This design was run with a modified .lib file in place of the original IHP SG13G2 PDK's. Gate delays, capacitances and power were changed (see the excerpt below), so these are not the results of the original IHP SG13G2. The PDK's .lef, .gds and wire RC files are unchanged.

[config.mk]
export PLATFORM = ihp-sg13g2
export DESIGN_NAME = gray_ptr_tracker_flat
export DESIGN_NICKNAME = d
export VERILOG_FILES = /design/src/rtl/gray_ptr_tracker_if.sv /design/src/rtl/gray_ptr_tracker.sv /design/src/flat_wrapper.sv
export SDC_FILE = /design/constraint.sdc
export NUM_CORES = 1
export LEC_CHECK = 0
export ABC_AREA = 0
export BUFFER_PORTS_ARGS = -buffer_cell sg13g2_buf_2
export CORE_AREA = 25 25 90 93
export DETAILED_ROUTE_END_ITERATION = 6
export DIE_AREA = 0 0 115 118
export GPL_ROUTABILITY_DRIVEN = 1
export HOLD_SLACK_MARGIN = 0.02
export LIB_FILES = /design/modified/sg13g2_stdcell_typ_1p20V_25C.lib
export SYNTH_ARGS = -nofsm -noshare
export SYNTH_HDL_FRONTEND = slang
export SYNTH_SLANG_ARGS = --single-unit
[constraint.sdc]
create_clock -name clk -period 1.3 [get_ports clk]
set_clock_uncertainty 0.05 [all_clocks]
set_input_delay 0.195 -clock clk [delete_from_list [all_inputs] [get_ports clk]]
set_output_delay 0.195 -clock clk [all_outputs]
set_load 0.1 [all_outputs]
[src/rtl/gray_ptr_tracker_if.sv]
// Bus between the Gray pointer tracker and its consumer: the Gray count and pop
// request go in; the pointers, occupancy and status flags come back.
interface gray_ptr_tracker_if #(
    parameter int BITS = 3
);
    logic [BITS-1:0] i_g_in;
    logic            i_pop;
    logic            o_pop_ack;
    logic [BITS-1:0] o_g_sync;
    logic [BITS-1:0] o_b_sync;
    logic [BITS-1:0] o_rd_ptr;
    logic [BITS-1:0] o_occupancy;
    logic            o_empty;
    logic            o_full;
    logic            o_gray_err;
    logic            o_overrun;

    modport master (
        output i_g_in, i_pop,
        input  o_pop_ack, o_g_sync, o_b_sync, o_rd_ptr, o_occupancy,
        input  o_empty, o_full, o_gray_err, o_overrun
    );

    modport slave (
        input  i_g_in, i_pop,
        output o_pop_ack, o_g_sync, o_b_sync, o_rd_ptr, o_occupancy,
        output o_empty, o_full, o_gray_err, o_overrun
    );
endinterface

[src/rtl/gray_ptr_tracker.sv]
// Read-side tracker: synchronises an upstream Gray count, decodes it to binary,
// and maintains a local read pointer with occupancy, Gray-step and overrun flags.
module gray_ptr_tracker #(
    parameter int BITS = 3
) (
    input  logic                clk,
    input  logic                reset,
    gray_ptr_tracker_if.slave   bus
);

    function automatic logic [BITS-1:0] gray2bin(input logic [BITS-1:0] g);
        logic [BITS-1:0] b;
        b[BITS-1] = g[BITS-1];
        for (int i = BITS - 2; i >= 0; i--) begin
            b[i] = b[i+1] ^ g[i];
        end
        return b;
    endfunction

    logic [BITS-1:0] r_s1;
    logic [BITS-1:0] r_s2;
    logic [BITS-1:0] r_g_prev;
    logic [BITS-1:0] r_b_sync;
    logic [BITS-1:0] r_rd_ptr;
    logic            r_gray_err;
    logic            r_overrun;

    logic [BITS-1:0] w_b_next;
    logic [BITS-1:0] w_diff;
    logic            w_multi_bit;
    logic [BITS-1:0] w_occupancy;
    logic            w_empty;
    logic            w_full;
    logic            w_pop_ack;

    assign w_b_next    = gray2bin(r_s2);
    assign w_diff      = r_s2 ^ r_g_prev;
    // Clearing the lowest set bit leaves something only if two or more bits differ.
    assign w_multi_bit = (w_diff & (w_diff - BITS'(1))) != '0;
    assign w_occupancy = r_b_sync - r_rd_ptr;
    assign w_empty     = (w_occupancy == '0);
    assign w_full      = (w_occupancy == '1);
    assign w_pop_ack   = bus.i_pop & ~w_empty;

    always_ff @(posedge clk) begin
        if (reset) begin
            r_s1       <= '0;
            r_s2       <= '0;
            r_g_prev   <= '0;
            r_b_sync   <= '0;
            r_rd_ptr   <= '0;
            r_gray_err <= 1'b0;
            r_overrun  <= 1'b0;
        end else begin
            r_s1     <= bus.i_g_in;
            r_s2     <= r_s1;
            r_g_prev <= r_s2;
            r_b_sync <= w_b_next;
            if (w_multi_bit) begin
                r_gray_err <= 1'b1;
            end
            // b_sync still advances on an overrun; occupancy aliases from here on.
            if ((w_b_next != r_b_sync) && w_full && !w_pop_ack) begin
                r_overrun <= 1'b1;
            end
            if (w_pop_ack) begin
                r_rd_ptr <= r_rd_ptr + BITS'(1);
            end
        end
    end

    assign bus.o_pop_ack   = w_pop_ack;
    assign bus.o_g_sync    = r_s2;
    assign bus.o_b_sync    = r_b_sync;
    assign bus.o_rd_ptr    = r_rd_ptr;
    assign bus.o_occupancy = w_occupancy;
    assign bus.o_empty     = w_empty;
    assign bus.o_full      = w_full;
    assign bus.o_gray_err  = r_gray_err;
    assign bus.o_overrun   = r_overrun;

endmodule
[src/flat_wrapper.sv]
// flat-port wrapper written by rule: the top's interface ports become plain ports
module gray_ptr_tracker_flat 
#(
    parameter int BITS = 3
)
  (clk, reset, bus_i_g_in, bus_i_pop, bus_o_pop_ack, bus_o_g_sync, bus_o_b_sync, bus_o_rd_ptr, bus_o_occupancy, bus_o_empty, bus_o_full, bus_o_gray_err, bus_o_overrun);
  gray_ptr_tracker_if #(.BITS(BITS)) bus_i ();
  input  logic clk;
  input  logic reset;
  input wire logic [$bits(bus_i.i_g_in)-1:0] bus_i_g_in;
  input wire logic [$bits(bus_i.i_pop)-1:0] bus_i_pop;
  output wire logic [$bits(bus_i.o_pop_ack)-1:0] bus_o_pop_ack;
  output wire logic [$bits(bus_i.o_g_sync)-1:0] bus_o_g_sync;
  output wire logic [$bits(bus_i.o_b_sync)-1:0] bus_o_b_sync;
  output wire logic [$bits(bus_i.o_rd_ptr)-1:0] bus_o_rd_ptr;
  output wire logic [$bits(bus_i.o_occupancy)-1:0] bus_o_occupancy;
  output wire logic [$bits(bus_i.o_empty)-1:0] bus_o_empty;
  output wire logic [$bits(bus_i.o_full)-1:0] bus_o_full;
  output wire logic [$bits(bus_i.o_gray_err)-1:0] bus_o_gray_err;
  output wire logic [$bits(bus_i.o_overrun)-1:0] bus_o_overrun;
  assign bus_i.i_g_in = bus_i_g_in;
  assign bus_i.i_pop = bus_i_pop;
  assign bus_o_pop_ack = bus_i.o_pop_ack;
  assign bus_o_g_sync = bus_i.o_g_sync;
  assign bus_o_b_sync = bus_i.o_b_sync;
  assign bus_o_rd_ptr = bus_i.o_rd_ptr;
  assign bus_o_occupancy = bus_i.o_occupancy;
  assign bus_o_empty = bus_i.o_empty;
  assign bus_o_full = bus_i.o_full;
  assign bus_o_gray_err = bus_i.o_gray_err;
  assign bus_o_overrun = bus_i.o_overrun;
  gray_ptr_tracker #(.BITS(BITS)) u_core (.clk(clk), .reset(reset), .bus(bus_i));
endmodule
[ihp-sg13g2_excerpts/config.mk]
# Excerpt of ihp-sg13g2/config.mk
# The design's config.mk overrides what is set with ?=.
export DONT_USE_CELLS += \
sg13g2_lgcp_1 \
sg13g2_sighold \
sg13g2_slgcp_1 \
sg13g2_dfrbp_2
export IO_PLACER_V ?= Metal2
export IO_PLACER_H ?= Metal3
export CORE_MARGIN ?= 17.5
export PLACE_DENSITY ?= 0.65
export MIN_ROUTING_LAYER    ?= Metal2
export MAX_ROUTING_LAYER    ?= Metal5
[ihp-sg13g2_excerpts/tech.lef]
# Excerpt of ihp-sg13g2/lef/sg13g2_tech.lef
LAYER Metal2
  TYPE ROUTING ;
  DIRECTION VERTICAL ;
  PITCH 0.48 ;
  WIDTH 0.20 ;
END Metal2
LAYER Metal3
  TYPE ROUTING ;
  DIRECTION HORIZONTAL ;
  PITCH 0.42 ;
  WIDTH 0.20 ;
END Metal3
LAYER Metal4
  TYPE ROUTING ;
  DIRECTION VERTICAL ;
  PITCH 0.48 ;
  WIDTH 0.20 ;
END Metal4
LAYER Metal5
  TYPE ROUTING ;
  DIRECTION HORIZONTAL ;
  PITCH 0.42 ;
  WIDTH 0.20 ;
END Metal5
# Excerpt of ihp-sg13g2/lef/sg13g2_stdcell.lef
SITE CoreSite
  CLASS CORE ;
  SIZE 0.48 BY 3.78 ;
END CoreSite
[ihp-sg13g2_excerpts/setRC.tcl]
# Excerpt of ihp-sg13g2/setRC.tcl
# kohm/um and pF/um, for estimates until the routed wires are extracted.
set_layer_rc -layer Metal2 -resistance 2.53519E-03 -capacitance 1.69121E-04
set_layer_rc -layer Metal3 -resistance 1.54329E-03 -capacitance 1.82832E-04
set_layer_rc -layer Metal4 -resistance 6.31424E-04 -capacitance 1.66454E-04
set_layer_rc -layer Metal5 -resistance 6.84051E-04 -capacitance 8.57431E-05
set_wire_rc -signal -resistance 2.07259E-03 -capacitance 1.73072E-04
set_wire_rc -clock -resistance 2.48603E-03 -capacitance 1.44812E-04
[ihp-sg13g2_excerpts/modified/cells.lib]
/* Modified .lib (not the original IHP SG13G2 values) */
/* Excerpt of the modified library that the flow read. It holds, for a selection of cell families,
   the type with the most total area after synthesis (run 1). It also covers part of the worst setup
   path after layout (run 1). Delay tables are given for some arcs of that path, cut to the rows and
   columns near its slews and loads. Of an arc's conditions, only those that set its delay on the
   path are kept. Further tables are examples, with their first few index points only. Other cells,
   attributes and tables are omitted. */
/* /design/modified/sg13g2_stdcell_typ_1p20V_25C.lib (modified) */
library (sg13g2_stdcell_typ_1p20V_25C) {
  delay_model : table_lookup;
  capacitive_load_unit (1,pf);
  leakage_power_unit : "1pW";
  time_unit : "1ns";
  voltage_unit : "1V";
  nom_voltage : 1.2;
  power_lut_template (POWER_7x7ds1) {
    variable_1 : input_transition_time;
    variable_2 : total_output_net_capacitance;
  }
  lu_table_template (TIMING_DELAY_7x7ds1) {
    variable_1 : input_net_transition;
    variable_2 : total_output_net_capacitance;
  }
  power_lut_template (passive_POWER_7x1ds1) {
    variable_1 : input_transition_time;
  }
  cell (sg13g2_a21oi_1) {
    area : 9.072;
    cell_leakage_power : 84.713;
    pin (Y) {
      direction : "output";
      function : "!((A1*A2)+B1)";
    }
    pin (A1) {
      direction : "input";
      capacitance : 0.0030742;
    }
    pin (A2) {
      direction : "input";
      capacitance : 0.00311048;
    }
    pin (B1) {
      direction : "input";
      capacitance : 0.00293586;
    }
  }
  cell (sg13g2_a21oi_2) {
    area : 14.5152;
    pin (Y) {
      direction : "output";
      function : "!((A1*A2)+B1)";
      timing () {
        related_pin : "B1";
        timing_sense : negative_unate;
        timing_type : combinational;
        when : "(A1 * !A2)";
        cell_rise (TIMING_DELAY_7x7ds1) {
          index_1 ("0.0186, 0.0966, 0.174");
          index_2 ("0.001, 0.0468");
          values ( \
            "0.0434151, 0.191374", \
            "0.0713386, 0.229429", \
            "0.0876624, 0.266042" \
          );
        }
      }
    }
    pin (A1) {
      direction : "input";
      capacitance : 0.0059293;
    }
    pin (A2) {
      direction : "input";
      capacitance : 0.00620189;
    }
    pin (B1) {
      direction : "input";
      capacitance : 0.00575291;
    }
  }
  cell (sg13g2_and4_1) {
    area : 14.5152;
    cell_leakage_power : 77.4736;
    pin (X) {
      direction : "output";
      function : "(A*B*C*D)";
      timing () {
        related_pin : "A";
        timing_sense : positive_unate;
        timing_type : combinational;
        cell_rise (TIMING_DELAY_7x7ds1) {
          index_1 ("0.0186, 0.0966");
          index_2 ("0.001, 0.0234, 0.039");
          values ( \
            "0.194569, 0.336272, 0.414193", \
            "0.246001, 0.388876, 0.466659" \
          );
        }
      }
    }
    pin (A) {
      direction : "input";
      capacitance : 0.002038;
    }
    pin (B) {
      direction : "input";
      capacitance : 0.00214638;
    }
    pin (C) {
      direction : "input";
      capacitance : 0.00214242;
    }
    pin (D) {
      direction : "input";
      capacitance : 0.00214927;
    }
  }
  cell (sg13g2_buf_8) {
    area : 23.5872;
    cell_leakage_power : 505.664;
    pin (X) {
      direction : "output";
      function : "A";
      timing () {
        related_pin : "A";
        timing_sense : positive_unate;
        timing_type : combinational;
        cell_rise (TIMING_DELAY_7x7ds1) {
          index_1 ("0.0966, 0.174");
          index_2 ("0.001, 0.1872");
          values ( \
            "0.168621, 0.301851", \
            "0.212897, 0.349661" \
          );
        }
      }
    }
    pin (A) {
      direction : "input";
      capacitance : 0.00599605;
    }
  }
  cell (sg13g2_dfrbpq_1) {
    area : 48.9888;
    cell_leakage_power : 224.627;
    pin (Q) {
      direction : "output";
      function : "IQ";
    }
    pin (CLK) {
      direction : "input";
      capacitance : 0.00268659;
      internal_power () {
        rise_power (passive_POWER_7x1ds1) {
          index_1 ("0.0186, 0.0966, 0.174");
          values ( \
            "0.0115991, 0.0111935, 0.0112212" \
          );
        }
      }
    }
    pin (D) {
      direction : "input";
      capacitance : 0.00137703;
    }
    pin (RESET_B) {
      direction : "input";
      capacitance : 0.00493406;
    }
    ff (IQ,IQN) {
      clear : "RESET_B'";
      clocked_on : "CLK";
      next_state : "D";
    }
  }
  cell (sg13g2_dfrbpq_2) {
    area : 50.8032;
    pin (Q) {
      direction : "output";
      function : "IQ";
      timing () {
        related_pin : "CLK";
        timing_sense : non_unate;
        timing_type : rising_edge;
        cell_rise (TIMING_DELAY_7x7ds1) {
          index_1 ("0.0186, 0.0966");
          index_2 ("0.001, 0.0468");
          values ( \
            "0.184227, 0.26317", \
            "0.225531, 0.304464" \
          );
        }
      }
    }
    pin (CLK) {
      direction : "input";
      capacitance : 0.00269569;
    }
    pin (D) {
      direction : "input";
      capacitance : 0.00138058;
    }
    pin (RESET_B) {
      direction : "input";
      capacitance : 0.0049768;
    }
    ff (IQ,IQN) {
      clear : "RESET_B'";
      clocked_on : "CLK";
      next_state : "D";
    }
  }
  cell (sg13g2_inv_1) {
    area : 5.4432;
    cell_leakage_power : 57.9629;
    pin (Y) {
      direction : "output";
      function : "!(A)";
      timing () {
        related_pin : "A";
        timing_sense : negative_unate;
        timing_type : combinational;
        cell_rise (TIMING_DELAY_7x7ds1) {
          index_1 ("0.0186, 0.0966, 0.174");
          index_2 ("0.001, 0.0234, 0.039");
          values ( \
            "0.0242663, 0.100178, 0.151202", \
            "0.0470034, 0.150307, 0.203364", \
            "0.058362, 0.190015, 0.24926" \
          );
        }
      }
    }
    pin (A) {
      direction : "input";
      capacitance : 0.00203589;
    }
  }
  cell (sg13g2_mux2_1) {
    area : 18.144;
    cell_leakage_power : 182.291;
    pin (X) {
      direction : "output";
      function : "(!S*A0)+(S*A1)";
      timing () {
        related_pin : "A0";
        timing_sense : positive_unate;
        timing_type : combinational;
        cell_rise (TIMING_DELAY_7x7ds1) {
          index_1 ("0.0186, 0.0966, 0.174");
          index_2 ("0.001, 0.0234, 0.039");
          values ( \
            "0.104202, 0.197346, 0.255893", \
            "0.151042, 0.244625, 0.3033", \
            "0.182917, 0.277677, 0.336541" \
          );
        }
      }
    }
    pin (A0) {
      direction : "input";
      capacitance : 0.00261372;
    }
    pin (A1) {
      direction : "input";
      capacitance : 0.00271153;
    }
    pin (S) {
      direction : "input";
      capacitance : 0.00474729;
    }
  }
  cell (sg13g2_nand3b_1) {
    area : 12.7008;
    cell_leakage_power : 125.107;
    pin (Y) {
      direction : "output";
      function : "!(!A_N*B*C)";
      timing () {
        related_pin : "A_N";
        timing_sense : positive_unate;
        timing_type : combinational;
        cell_rise (TIMING_DELAY_7x7ds1) {
          index_1 ("0.0186, 0.0966");
          index_2 ("0.001, 0.0234");
          values ( \
            "0.0620459, 0.135035", \
            "0.0998321, 0.173536" \
          );
        }
      }
    }
    pin (A_N) {
      direction : "input";
      capacitance : 0.00231146;
    }
    pin (B) {
      direction : "input";
      capacitance : 0.00309201;
    }
    pin (C) {
      direction : "input";
      capacitance : 0.00310943;
    }
  }
  cell (sg13g2_nor2b_1) {
    area : 9.072;
    cell_leakage_power : 65.129;
    pin (Y) {
      direction : "output";
      function : "!(A+!B_N)";
      internal_power () {
        related_pin : "B_N";
        rise_power (POWER_7x7ds1) {
          index_1 ("0.0186, 0.0966, 0.174");
          index_2 ("0.001, 0.0234");
          values ( \
            "0.00301243, 0.00312791", \
            "0.00294364, 0.00309146", \
            "0.00292062, 0.00305638" \
          );
        }
      }
    }
    pin (A) {
      direction : "input";
      capacitance : 0.00292348;
    }
    pin (B_N) {
      direction : "input";
      capacitance : 0.00226593;
    }
  }
  cell (sg13g2_nor2b_2) {
    area : 12.7008;
    pin (Y) {
      direction : "output";
      function : "!(A+!B_N)";
      timing () {
        related_pin : "B_N";
        timing_sense : positive_unate;
        timing_type : combinational;
        cell_rise (TIMING_DELAY_7x7ds1) {
          index_1 ("0.0186, 0.0966");
          index_2 ("0.001, 0.0468");
          values ( \
            "0.102124, 0.278177", \
            "0.151559, 0.327765" \
          );
        }
      }
    }
    pin (A) {
      direction : "input";
      capacitance : 0.00567165;
    }
    pin (B_N) {
      direction : "input";
      capacitance : 0.00268047;
    }
  }
  cell (sg13g2_o21ai_1) {
    area : 9.072;
    cell_leakage_power : 78.5168;
    pin (Y) {
      direction : "output";
      function : "!((A1+A2)*B1)";
      timing () {
        related_pin : "A1";
        timing_sense : negative_unate;
        timing_type : combinational;
        cell_rise (TIMING_DELAY_7x7ds1) {
          index_1 ("0.0186, 0.0966, 0.174");
          index_2 ("0.001, 0.0234");
          values ( \
            "0.0621626, 0.207973", \
            "0.0886739, 0.23811", \
            "0.105912, 0.263901" \
          );
        }
      }
    }
    pin (A1) {
      direction : "input";
      capacitance : 0.00337155;
    }
    pin (A2) {
      direction : "input";
      capacitance : 0.0033406;
    }
    pin (B1) {
      direction : "input";
      capacitance : 0.00320963;
    }
  }
  cell (sg13g2_tiehi) {
    area : 7.2576;
    cell_leakage_power : 38.9043;
    pin (L_HI) {
      direction : "output";
      function : "1";
    }
  }
  cell (sg13g2_xnor2_1) {
    area : 14.5152;
    pin (Y) {
      direction : "output";
      function : "!(A^B)";
      timing () {
        related_pin : "B";
        timing_sense : positive_unate;
        timing_type : combinational;
        when : "A";
        cell_rise (TIMING_DELAY_7x7ds1) {
          index_1 ("0.0186, 0.0966");
          index_2 ("0.001, 0.0234");
          values ( \
            "0.0714755, 0.141641", \
            "0.105348, 0.177095" \
          );
        }
      }
    }
    pin (A) {
      direction : "input";
      capacitance : 0.0059591;
    }
    pin (B) {
      direction : "input";
      capacitance : 0.00539361;
    }
  }
  cell (sg13g2_xor2_1) {
    area : 14.5152;
    cell_leakage_power : 123.827;
    pin (X) {
      direction : "output";
      function : "(A^B)";
      internal_power () {
        related_pin : "B";
        rise_power (POWER_7x7ds1) {
          index_1 ("0.0186, 0.0966");
          index_2 ("0.001, 0.0234, 0.039");
          values ( \
            "0.00697626, 0.00656519, 0.00635268", \
            "0.00629211, 0.0062376, 0.0061003" \
          );
        }
      }
    }
    pin (A) {
      direction : "input";
      capacitance : 0.00608999;
    }
    pin (B) {
      direction : "input";
      capacitance : 0.00544375;
    }
  }
}
# results with the modified .lib
; ---- Cells and area after synthesis (run 1), for the excerpt's cell types
[synth_cells_by_type]
columns = lib_cell, n, area_um2
row1 = dfrbpq_1, 16, 783.8
row2 = xor2_1, 9, 130.6
row3 = nor2b_1, 11, 99.8
row4 = xnor2_1, 6, 87.1
row5 = buf_8, 3, 70.8
row6 = o21ai_1, 4, 36.3
row7 = a21oi_1, 3, 27.2
row8 = nand3b_1, 2, 25.4
row9 = inv_1, 4, 21.8
row10 = mux2_1, 1, 18.1
row11 = and4_1, 1, 14.5
row12 = nor2b_2, 1, 12.7
row13 = tiehi, 1, 7.3
row14 = other types (13), 27, 270.3
row15 = all cells, 89, 1605.7

; ---- Worst setup path after layout (run 1), arc by arc
; With extracted wires. A load is pins plus wire; the timer also models wire resistance, so a delay can differ from the table's value at that load.
[layout_path_start]
kind = reg2out
launch_clock_arrival_ns = 0.3563
[layout_arcs]
columns = lib_cell, arc, edge_in_out, wire_delay_in_ns, input_transition_ns, load_cap_pF, arc_delay_ns
row1 = dfrbpq_2, CLK->Q, rise->rise, 0.0000, 0.0854, 0.0164, 0.2460
row2 = nor2b_2, B_N->Y, rise->rise, 0.0001, 0.0507, 0.0191, 0.1920
row3 = buf_1, A->X, rise->rise, 0.0002, 0.1262, 0.0035, 0.1770
row4 = nor2_1, B->Y, rise->fall, 0.0000, 0.0511, 0.0068, 0.0609
row5 = a21oi_2, B1->Y, fall->rise, 0.0001, 0.0566, 0.0112, 0.0909
row6 = xnor2_1, B->Y, rise->rise, 0.0001, 0.0806, 0.0081, 0.1209
row7 = buf_8, A->X, rise->rise, 0.0001, 0.1053, 0.1033, 0.2460
[layout_path_end]
arrival_time_ns = 1.4925
required_ns = 1.0550
setup_slack_ns = -0.4375

# results with the modified .lib
==> run summary, run 1 <==
The tools report the number of standard cells after synthesis as 89. The aggregate global-route resource usage came out at 3.650%. For the net count of the finished layout, the log shows 158. The later pin in the worst-skew pair is clocked with a latency of 0.36 ns. The area growth from synthesis to layout is 53.90%. The run gives 33 as the DRC marker count from the first detailed-route iteration. The run gives 2.348 mm as the sum of net half-perimeters after detailed placement.

TritonCTS built the clock tree. The placeable core region is 4133 sq um, and the CTS sink count is 16. The worst setup path is of the reg2out kind. The switching power as a share of total power is 32.25%. Leaving out fill and tap cells, the most frequent cells in the layout are buf_1 (25), tiehi (16), buf_2 (12), nor2b_1 (10).

The mapped netlist covers 1606 sq um. On the final layout, the worst hold slack is 0.09319 ns. Hold violation total from the final report: 0. The number of antenna cells inserted came out at 0.

The finished layout holds 153 standard cells, fillers aside. The flow ran to the end, but the final reports show violations. The overall power of the completed layout is 1.485 mW, and the portion of the post-synthesis area used by sequential elements is 48.81%.

After detailed routing, the average wire length per cell comes to 21.30 um. The netlist uses 26 different library cells. For this run, the top clock speed supported by timing is 575.6 MHz.

The kind of end point of the critical path is a primary output. The clock network is responsible for 12.1% of the overall power. The number of detailed-route iterations in the first pass is 4, and the number of warnings reported in the yosys synthesis log is 1. The count of input and output buffers was 22; the number of max-slew violations in the final report was 0.

The tool flagged a number of max-cap violations equal to 0. Fraction of the core area covered by cells at the end of the flow: 59.79%. The path category of the worst min-delay check was in2reg. The number of antenna-violating nets in the routed design is 0.

The tools report the number of global-route vias before repair as 757. The filler cell count in the final layout came out at 234. For the number of antenna violations at the first check in global routing, the log shows 0. Number of max-fanout violations in the final report: 0.

The final critical path time including I/O delays and setup works out to 1.737 ns. Y dimension of the die: 118 um. Across all layers, the routed design uses 742 vias. Data arrives at the worst endpoint at 1.49 ns. Internal power comes to 1.006 mW. The number of cell rows is 17. The run gives 5.047 mm as the first-pass GRT wire length. Once the floorplan was initialized, standard cells occupied 38.85% of the core.

The total overflow left after global routing is 0. The total net switching power is 0.4791 mW, and the mean area per synthesized cell is 18.04 sq um. The period utilization was 133.7%; the count of boundary I/O pins was 23. The horizontal die dimension is 115 um, and the post-CTS clock slew at the launch and capture registers of the worst setup and hold paths is 0.09 ns. Using the TritonRoute via totals, the vias-per-cell ratio works out to 4.850. In the routed design, unresolved DRC markers number 0. The number of flip-flops and latches in the synthesized netlist works out to 16. Leaving out fill and tap cells, the most frequent cell in the layout is buf_1. The proportion of power drawn by combinational gates was 37.7%. In the synthesized netlist the dominant register cell turns out to be dfrbpq_1. The clock tree synthesis step divided the H-tree into 2 levels. Setup repair after global routing could not meet its margin everywhere.

The number of tap instances was 0. The part of the total power dissipated in sequential elements is 50.3%. The wire length after detailed routing was 3.259 mm. For the pin with the worst max-slew slack, the measured transition is 0.3872 ns.

The maximum fanout count along the critical path works out to 5. The checks that failed: setup timing. Counting the buffers created by CTS gives 5. At the end of routability-driven placement, the weighted congestion stood at 0.4802. Post-layout worst setup margin: -0.4375 ns. The worst setup path is launched from a flip-flop. The number of buffers on the longest clock path is 2.

IR analysis of the VDD net gives a maximum drop of 0.005451 V. STA puts the critical path data required time at 1.05 ns. Power spread over the standard cell area amounts to 601.1 nW/um^2. The floorplan step defined a die boundary enclosing 13,570 sq um. The run gives 10 as the final number of setup-violating endpoints. The fraction of layout instances using a drive strength above 1 works out to 29.41%.

CTS root buffer: buf_2. The logs give 131 for the cell total after placement and 82.81 nW for the total leakage power. The headroom to the max-slew limit was 84.56%; the largest net degree at the start of global routing was 9.
[registers in the layout, indices dropped and copies added, names as in the netlist]
name and flops:
u_core.r_g_prev 2, u_core.bus.o_g_sync 3, u_core.bus.o_overrun 1, u_core.bus.o_gray_err 1, u_core.bus.o_rd_ptr 3, u_core.bus.o_b_sync 3
u_core.r_s1 3
[per-stage QoR]
stage                     instance area, sq um  worst slack, ns  setup TNS (ns)
after floorplan                           1738          -0.9595          -7.136
after global placement                    1883         -0.08452         -0.1337
after detailed placement                  1883          -0.1971         -0.4756
after CTS                                 2364          -0.3994          -2.636
after global routing                      2471          -0.5553          -3.838
final                                     2471          -0.4375          -2.743
[cells by family after synthesis]
| logic type | share of synthesized area (%) |
|---|---|
| AO/OA/AOI/OAI | 5.422 |
| XOR/XNOR | 13.56 |
| buffers and inverters | 11.98 |
| flip-flops | 48.81 |
| multiplexers | 1.130 |
| other | 0.4520 |
| AND/OR/NAND/NOR | 18.64 |
[area by class of cell]
class | count | area [sq um] | share of cell area [%]
repair buffers | 52 | 823.7 | 33.33
flip-flops and latches | 16 | 800.2 | 32.38
multi-input cells | 57 | 631.4 | 25.55
tie cells | 16 | 116.1 | 4.699
clock buffers | 8 | 67.13 | 2.717
inverters | 4 | 32.66 | 1.322
[layer usage]
| layer | up-vias | wire [um] | GRT usage (%) |
|---|---|---|---|
| Metal1 | 399 | - | - |
| Metal2 | 318 | 1885 | 9.651 |
| Metal3 | 25 | 1290 | 5.362 |
| Metal4 | 0 | 83 | 0 |
| Metal5 | - | 0 | 0 |
[worst paths after layout]
path | from | endpoint | slack [ns] | cells after the start
setup / recovery | u_core.bus.o_rd_ptr[0]$_SDFFE_PP0P_ | bus_o_occupancy[2] | -0.44 | 6
setup reg to reg | u_core.bus.o_rd_ptr[0]$_SDFFE_PP0P_ | u_core.bus.o_overrun$_SDFFE_PP0P_ | -0.24 | 7
hold reg to reg | u_core.r_s1[2]$_SDFF_PP0_ | u_core.bus.o_g_sync[2]$_SDFF_PP0_ | 0.26 | 1
hold / removal | reset | u_core.bus.o_overrun$_SDFFE_PP0P_ | 0.09 | 3
[worst max-delay path, cell delays in order (launching register included)]
cell	delay [ns]
dfrbpq_2	0.25
nor2b_2	0.19
buf_1	0.18
nor2_1	0.06
a21oi_2	0.09
xnor2_1	0.12
buf_8	0.25
[power groups by stage]
stage,clock [mW],sequential [mW],combinational (mW)
floorplan,0,0.823,0.291
global placement,0,0.762,0.410
detailed placement,0,0.764,0.417
CTS,0.191,0.744,0.537
global route,0.210,0.747,0.589
finish,0.179,0.747,0.559
[timing repair]
item	in CTS	in global routing
pin swaps	7	2
endpoints found under the setup margin	18	16
hold endpoints to repair	4	0
setup buffers	10	1
hold buffers	5	0
gates resized for setup	36	8
[synth_stat cells, types with 3 or more instances]
cell,instances,area (sq um)
a21oi_1,3,27.22
inv_1,4,21.77
nor2b_1,11,99.79
o21ai_1,4,36.29
buf_8,3,70.76
nor2_1,8,58.06
dfrbpq_1,16,783.8
xor2_1,9,130.6
xnor2_1,6,87.09
buf_1,5,36.29
(Power assumes the default switching activity.)
==> inputs of run 2 (changes only) <==
--- a/config.mk
+++ b/config.mk
@@ -5,11 +5,11 @@
 export SDC_FILE = /design/constraint.sdc
 export NUM_CORES = 1
 export LEC_CHECK = 0
-export ABC_AREA = 0
+export ABC_AREA = 1
 export BUFFER_PORTS_ARGS = -buffer_cell sg13g2_buf_2
-export CORE_AREA = 25 25 90 93
+export CORE_AREA = 25 25 88 91
 export DETAILED_ROUTE_END_ITERATION = 6
-export DIE_AREA = 0 0 115 118
+export DIE_AREA = 0 0 113 116
 export GPL_ROUTABILITY_DRIVEN = 1
 export HOLD_SLACK_MARGIN = 0.02
 export LIB_FILES = /design/modified/sg13g2_stdcell_typ_1p20V_25C.lib
# results with the modified .lib
==> run summary, run 2 <==
The H-tree level count was 2; the final cell count without fillers was 156. The tree is rooted in a buf_2. The number of max-fanout violations in the final report is 0, and the first-pass GRT wire length is 4.687 mm.

The clock net in this run drives a total of 16 sinks. VDD sags by at most 0.004789 V. For this run, the register share of the synthesized area comes to 53.33%.

The path class of the tightest hold or removal check is in2reg. The cell with the most instances on the worst path is nand2_2. The critical path start-end classification is reg2out. Compared with the post-synthesis result, the final layout area differs by 72.47%.

The floorplan step set the die width to 113 um. The run finished, with violations left. The logs give 5 for the number of clock buffers inserted by TritonCTS and 161 for the net count of the finished layout. The post-layout worst setup margin is -0.2829 ns, and the number of antenna violations at the first check in global routing is 0.

The largest area contributor in the netlist was dfrbpq_1. In the synthesized netlist, the number of instances is 88. Dividing total power by cell area gives a power density of 797.3 nW/um^2. The final number of setup-violating endpoints was 11. Walking the worst path, the cells encountered are nand2_2 -> a21oi_2 -> xor2_1 -> nand2_2 -> nand2_2 -> inv_8 -> buf_16. Before CTS, the worst setup slack after placement is -0.1240 ns.

The number of buffers and inverters on the critical path is 2. The number of antenna diodes in the final layout is 0. After synthesis the netlist holds a flip-flop and latch count of 16. The logs give 2 for the number of buffers on the longest clock path and 36.65% for the initial cell density of the core.

Of the cells placed in the final design, the portion with a size suffix greater than 1 is 35.26%. For the number of maximum-capacitance violations, the log shows 0. The total leakage power is 77.73 nW, and the count of input and output buffers is 22.

Y dimension of the die: 116 um. Leaving out fill and tap cells, the most frequent cell in the layout is buf_1. Summing all flip-flop and latch instances after layout gives 792.9 sq um. The wire-length estimate of the detail-placed layout is 2.216 mm. In the final layout, the multi-input gates occupy 586.1 sq um. The data required time at the worst endpoint was 1.05 ns; the aggregate global-route resource usage was 3.460%. The final critical path takes up 121.8% of the cycle. The logs give 91.79% for the headroom to the max-slew limit and 0 for the number of max-slew violations in the final report. The detailed router placed 704 vias in this run. After layout, the design draws a total of 2.021 mW.

Post-route DRC violation count: 0. Number of detailed-route iterations in the first pass: 4. The logs give 0.37 ns for the clock latency of the later-clocked register in the worst-skew pair and 0.5135 for the final estimated routing congestion in global placement. The final critical path time including I/O delays and setup is 1.583 ns. The transition at the pin with the smallest max-transition slack came out at 0.2060 ns. After synthesis, the largest area contributor takes up 53.33% of total cell area. In the layout the commonest cells are buf_1 (20), tiehi (16), buf_2 (13), dfrbpq_1 (11), buf_8 (10). The area of the die is 13,110 sq um. Counting instances in the post-synthesis netlist gives the leading cell types as dfrbpq_1 (16), nand2_1 (11), inv_1 (10), nor2b_1 (10), xnor2_1 (8). Dividing the synthesized area by the synthesized cell count gives 16.70 sq um.

Setup repair after global routing could not meet its margin everywhere. The post-synthesis cell type count is 18, and the placeable core region is 4010 sq um. The checks that failed: setup timing. Among cell families on the critical path, the largest total delay comes from simple AND/OR/NAND/NOR gates. After detailed routing, the average wire length per cell comes to 19.58 um. The count of boundary I/O pins is 23, and the per-cell via count in the routed design is 4.513. The logs give 1.34 ns for the critical path data arrival time and 631.7 MHz for the peak clock frequency supported by timing.

The number of placed instances, taps included, is 138. For this run, the leading register cell type out of synthesis is dfrbpq_1. The largest single stage delay on the critical path is 0.26 ns. The tools report the combined area of all synthesized cells as 1470 sq um. The most instantiated library cell after synthesis is dfrbpq_1. Slowest cell on the critical path: dfrbpq_2. The wire length after detailed routing is 3.055 mm, and the number of cell rows is 17.

STA classifies the critical path startpoint as a flip-flop. For the number of warnings reported in the yosys synthesis log, the log shows 1. By area the synthesized netlist is led by dfrbpq_1 (53%), xnor2_1 (7.9%), nor2b_1 (6.2%).

TritonCTS built the clock tree. Entering global routing, the biggest net connects 9 pins. In this run the worst path has a maximum fanout of 4.

During tapcell insertion the tool placed 0 well taps. Counting the fill cells in the layout gives 216. The logs give 740 for the number of global-route vias before repair and 0 for the hold violation total from the final report. Clock-pin slew was measured on the worst setup and hold paths at 0.09 ns.

After global routing the overflow that remains totals 0. The logs give 0 for the number of antenna-violating nets in the routed design and 27 for the DRC marker count from the first detailed-route iteration. STA classifies the critical path endpoint as a primary output.
run 2: cell types whose count changed in the layout (fill, tap and decap cells not counted), sizes merged, moves of 3 or more:
cell | previous run | this run
a21oi | 3 | 8
buf | 55 | 52
inv | 4 | 11
nand2 | 2 | 14
xor2 | 9 | 5
run 2: worst min-delay path: cells and delay by family:
kind | cells | cell delay, ns
and+or+nand+nor | 1 | 0.04
buffers and inverters | 2 | 0.20
AOI/OAI and AO/OA | 1 | 0.05
run 2: worst paths after layout:
| check | from | to | slack [ns] | cells after the start |
|---|---|---|---|---|
| max | u_core.bus.o_rd_ptr[0]$_SDFFE_PP0P_ | bus_o_pop_ack | -0.28 | 7 |
| min | reset | u_core.bus.o_rd_ptr[1]$_SDFFE_PP0P_ | 0.09 | 4 |
| max reg2reg | u_core.bus.o_rd_ptr[0]$_SDFFE_PP0P_ | u_core.bus.o_rd_ptr[0]$_SDFFE_PP0P_ | -0.18 | 9 |
| min reg2reg | u_core.r_s1[2]$_SDFF_PP0_ | u_core.bus.o_g_sync[2]$_SDFF_PP0_ | 0.27 | 1 |
run 2: per-stage QoR:
stage                     area (sq um)  hold WS, ns  utilization (%)  setup TNS, ns
final                             2535      0.08975            63.21         -2.022
after global routing              2535      0.08026            63.21         -3.714
after CTS                         2348      0.04101            58.55         -2.104
after detailed placement          1892       0.2375            47.19        -0.4463
after global placement            1892       0.2400            47.19        -0.1402
after floorplan                   1615       0.2358                -         -6.657
run 2: final cells by class:
| type | instances | area share, % |
|---|---|---|
| Multi-Input combinational cell | 55 | 23.12 |
| Timing Repair Buffer | 50 | 34.57 |
| Tie cell | 16 | 4.581 |
| Sequential cell | 16 | 31.28 |
| Clock buffer | 8 | 2.649 |
| Inverter | 11 | 3.794 |
run 2: cells by family after synthesis:
kind of cell	after synthesis	synth area share, %
simple gates	31	17.41
xor+xnor	13	12.84
flops	16	53.33
buf+inv	16	8.148
other cells	1	0.4938
compound gates	11	7.778
run 2: timing repair:
action | CTS | global route
setup buffers | 3 | 3
hold buffers | 3 | 3
pin swaps | 10 | 6
gates resized for setup | 41 | 14
endpoints found under the setup margin | 19 | 20
hold endpoints to repair | 3 | 1
run 2: metal layers:
layer,vias up,wire length [um],track usage [%]
Metal1,397,-,-
Metal2,295,1757,9.072
Metal3,12,1266,5.151
Metal4,0,30,0
Metal5,-,0,0
run 2: power by group:
part / internal, mW / switching (mW)
logic: 0.414 / 0.657
registers: 0.744 / 0.0254
clock network: 0.0731 / 0.108
total: 1.23 / 0.791
==> inputs of run 3 (changes only) <==
--- a/config.mk
+++ b/config.mk
@@ -7,12 +7,13 @@
 export LEC_CHECK = 0
 export ABC_AREA = 1
 export BUFFER_PORTS_ARGS = -buffer_cell sg13g2_buf_2
-export CORE_AREA = 25 25 88 91
+export CORE_AREA = 25 25 95 98
 export DETAILED_ROUTE_END_ITERATION = 6
-export DIE_AREA = 0 0 113 116
+export DIE_AREA = 0 0 120 123
 export GPL_ROUTABILITY_DRIVEN = 1
 export HOLD_SLACK_MARGIN = 0.02
 export LIB_FILES = /design/modified/sg13g2_stdcell_typ_1p20V_25C.lib
+export SKIP_LAST_GASP = 1
 export SYNTH_ARGS = -nofsm -noshare
 export SYNTH_HDL_FRONTEND = slang
 export SYNTH_SLANG_ARGS = --single-unit
# results with the modified .lib
==> run summary, run 3 (same netlist as run 2, synthesis figures left out) <==
The final critical path takes up 123.5% of the cycle. The number of clock buffers inserted by TritonCTS is 5, and the sum of net half-perimeters after detailed placement is 2.334 mm. In the layout the commonest cells are tiehi (16), buf_2 (15), buf_1 (14), dfrbpq_1 (11).

After floorplanning, the core was divided into 18 placement rows. For the worst setup path, the data required time is 1.05 ns. The post-layout worst setup margin is -0.3056 ns. Summing all placed instances gives a cell area of 1871 sq um.

For this configuration, the core starts out at a cell density of 31.25%. The die is 120 um wide. The number of antenna violations at the first check in global routing came out at 0. The tools report the CTS sink count as 16. The first detailed-routing pass took 4 iterations. Summed over all layers, the global routing overflow is 0. The slowest cell on the critical path is dfrbpq_2.

The run gives 0 as the hold violation total from the final report. The most common cell after layout, fill and taps aside was tiehi. The aggregate global-route resource usage was 2.959%. The number of antenna-violating nets in the routed design came out at 0. The startpoint identified for the worst hold timing path is u_core.r_s1[0]$_SDFF_PP0_.

CTS root buffer: buf_2. The checks that failed: setup timing. After detailed routing, the Metal4 layer carries 10 um of wire. Derived from the worst setup path, the maximum achievable clock frequency is 622.8 MHz. The path category of the worst min-delay check was reg2reg. The final layout contains 155 nets. The routed design has 3.141 mm of wire. After detailed routing, the number of remaining DRC violations is 0.

The mean routed wirelength per cell is 20.94 um, and the y dimension of the die is 123 um. After the first detailed-routing iteration, the DRC count stood at 26. Together, buffers and inverters on the worst path number 4.

The post-CTS clock slew at the launch and capture registers of the worst setup and hold paths is 0.09 ns, and the per-cell via count in the routed design is 4.280. In this run, placement finished with an instance count of 135. The smallest clock period supported by the final layout is computed as 1.606 ns. The tools report the number of global-route vias before repair as 696. Tracing the worst setup path back leads to its startpoint at u_core.bus.o_b_sync[0]$_SDFF_PP0_. The count of buffers added on input and output ports is 22. The post-route netlist has 39.33% of its cells at a drive strength greater than 1. TritonCTS built the clock tree.

Broken down by cell family, the worst path's largest delay share belongs to buffers and inverters. The later pin in the worst-skew pair is clocked with a latency of 0.35 ns. Setup repair after global routing could not meet its margin everywhere. The headroom to the max-slew limit is 84.43%, and the number of antenna cells inserted is 0. For this design the static power due to leakage is 108.8 nW. The number of max-fanout violations in the final report came out at 0.

By startpoint and endpoint, the worst setup path is classified as reg2out. The run gives 0.5178 as the final estimated routing congestion in global placement. After layout, the design draws a total of 1.987 mW.

The first global-routing pass estimated 4.543 mm of wire. The setup check on the worst reg-to-reg path leaves a slack of -0.08 ns. The final route contains 642 vias. The area of all placed cells without fillers was 2457 sq um; the number of maximum-capacitance violations was 0. The reg-to-reg critical path startpoint is u_core.bus.o_b_sync[0]$_SDFF_PP0_. In this run the power density over the cells is 808.6 nW/um^2.

Setup violations remaining at the end of the flow were counted as 8. The H-tree was split into 2 levels. Of all nets on the critical path, the largest fanout is 3. The peak per-stage delay on the critical path came out at 0.24 ns. The run gives 4703 sq um as the placeable core region. For the pin with the worst max-slew slack, the measured transition is 0.3905 ns.

Once layout is complete, the cells apart from fillers number 150. The run finished, with violations left. The number of max-slew violations in the final report is 0, and the signed area change from the synthesized netlist to the final layout is 67.16%.

The tools report the critical register-to-register path endpoint as u_core.bus.o_overrun$_SDFFE_PP0P_. Worst hold path cell count: 1. The run gives 14,760 sq um as the area of the die.

Pin placement for this block handled 23 I/O pins. The worst-case IR drop observed on VDD is 0.004885 V. The worst register-to-register path has a depth of 10. The critical path startpoint category is a flip-flop. After routing, the total negative slack on setup checks comes to -1.489 ns. Kind of end point of the critical path: a primary output. At the worst endpoint, the arrival time is 1.36 ns.

For this block, wires on Metal2 add up to 1.781 mm. The terminating pin of the worst hold path was u_core.bus.o_g_sync[0]$_SDFF_PP0_. The critical path goes through inv_4 -> nand2_2 -> buf_1 -> xnor2_1 -> nor2b_1 -> nand2_2 -> inv_4 -> buf_16.

Counting along the longest clock path gives a buffer depth of 2. Wire segments on Metal3 add up to 1.350 mm in the final route. Hold is met by 0.2739 ns. The run gives 8 as the largest net degree at the start of global routing. During tapcell insertion the tool placed 0 well taps.
[run 3: worst max-delay path by stage]
stage	end	slack [ns]	cells after the start
CTS	bus_o_pop_ack	-0.33	8
detailed placement	bus_o_pop_ack	-0.15	8
floorplan	u_core.bus.o_overrun$_SDFFE_PP0P_	-0.91	7
finish	bus_o_full	-0.31	8
global placement	bus_o_pop_ack	-0.06	8
global route	bus_o_full	-0.46	8
[run 3: cell type report]
cell class	count	area (sq um)
fill	279	2246
clock buffer	8	67.13
inverter	11	96.16
sequential	16	792.9
timing repair buffer	44	787.5
tie	16	116.1
multi-input combinational	55	596.9
[run 3: what timing repair did]
action                                  CTS  global route
hold buffers                              4             0
setup buffers                             6             2
hold endpoints to repair                  5             0
gates resized for setup                  43            15
endpoints found under the setup margin   19            21
pin swaps                                10             3
[run 3: worst register-to-register path: cells and delay by family (launching register included)]
| kind | cells | stage delay, ns |
|---|---|---|
| AO/OA/AOI/OAI | 2 | 0.16 |
| XOR/XNOR | 1 | 0.11 |
| buffers and inverters | 3 | 0.35 |
| flip-flops | 1 | 0.24 |
| AND/OR/NAND/NOR | 4 | 0.34 |
[run 3: power breakdown]
part           internal [mW]  switching [mW]
Sequential             0.744          0.0238
Clock                 0.0732           0.104
Combinational          0.389           0.653
[run 3: routing by layer]
metal   up-vias  GRT usage, %  part of all wire [%]
Metal2      256         7.086                    57
Metal1      382             -                     -
Metal5        -             0                     0
Metal4        0             0                  0.32
Metal3        4         4.941                    43
[run 3: metrics by stage]
step | setup slack (ns) | util, %
after CTS | -0.3269 | 50.00
final | -0.3056 | 52.24
after global placement | -0.06122 | 39.78
after floorplan | -0.9082 | -
after global routing | -0.4641 | 52.24
after detailed placement | -0.1490 | 39.78
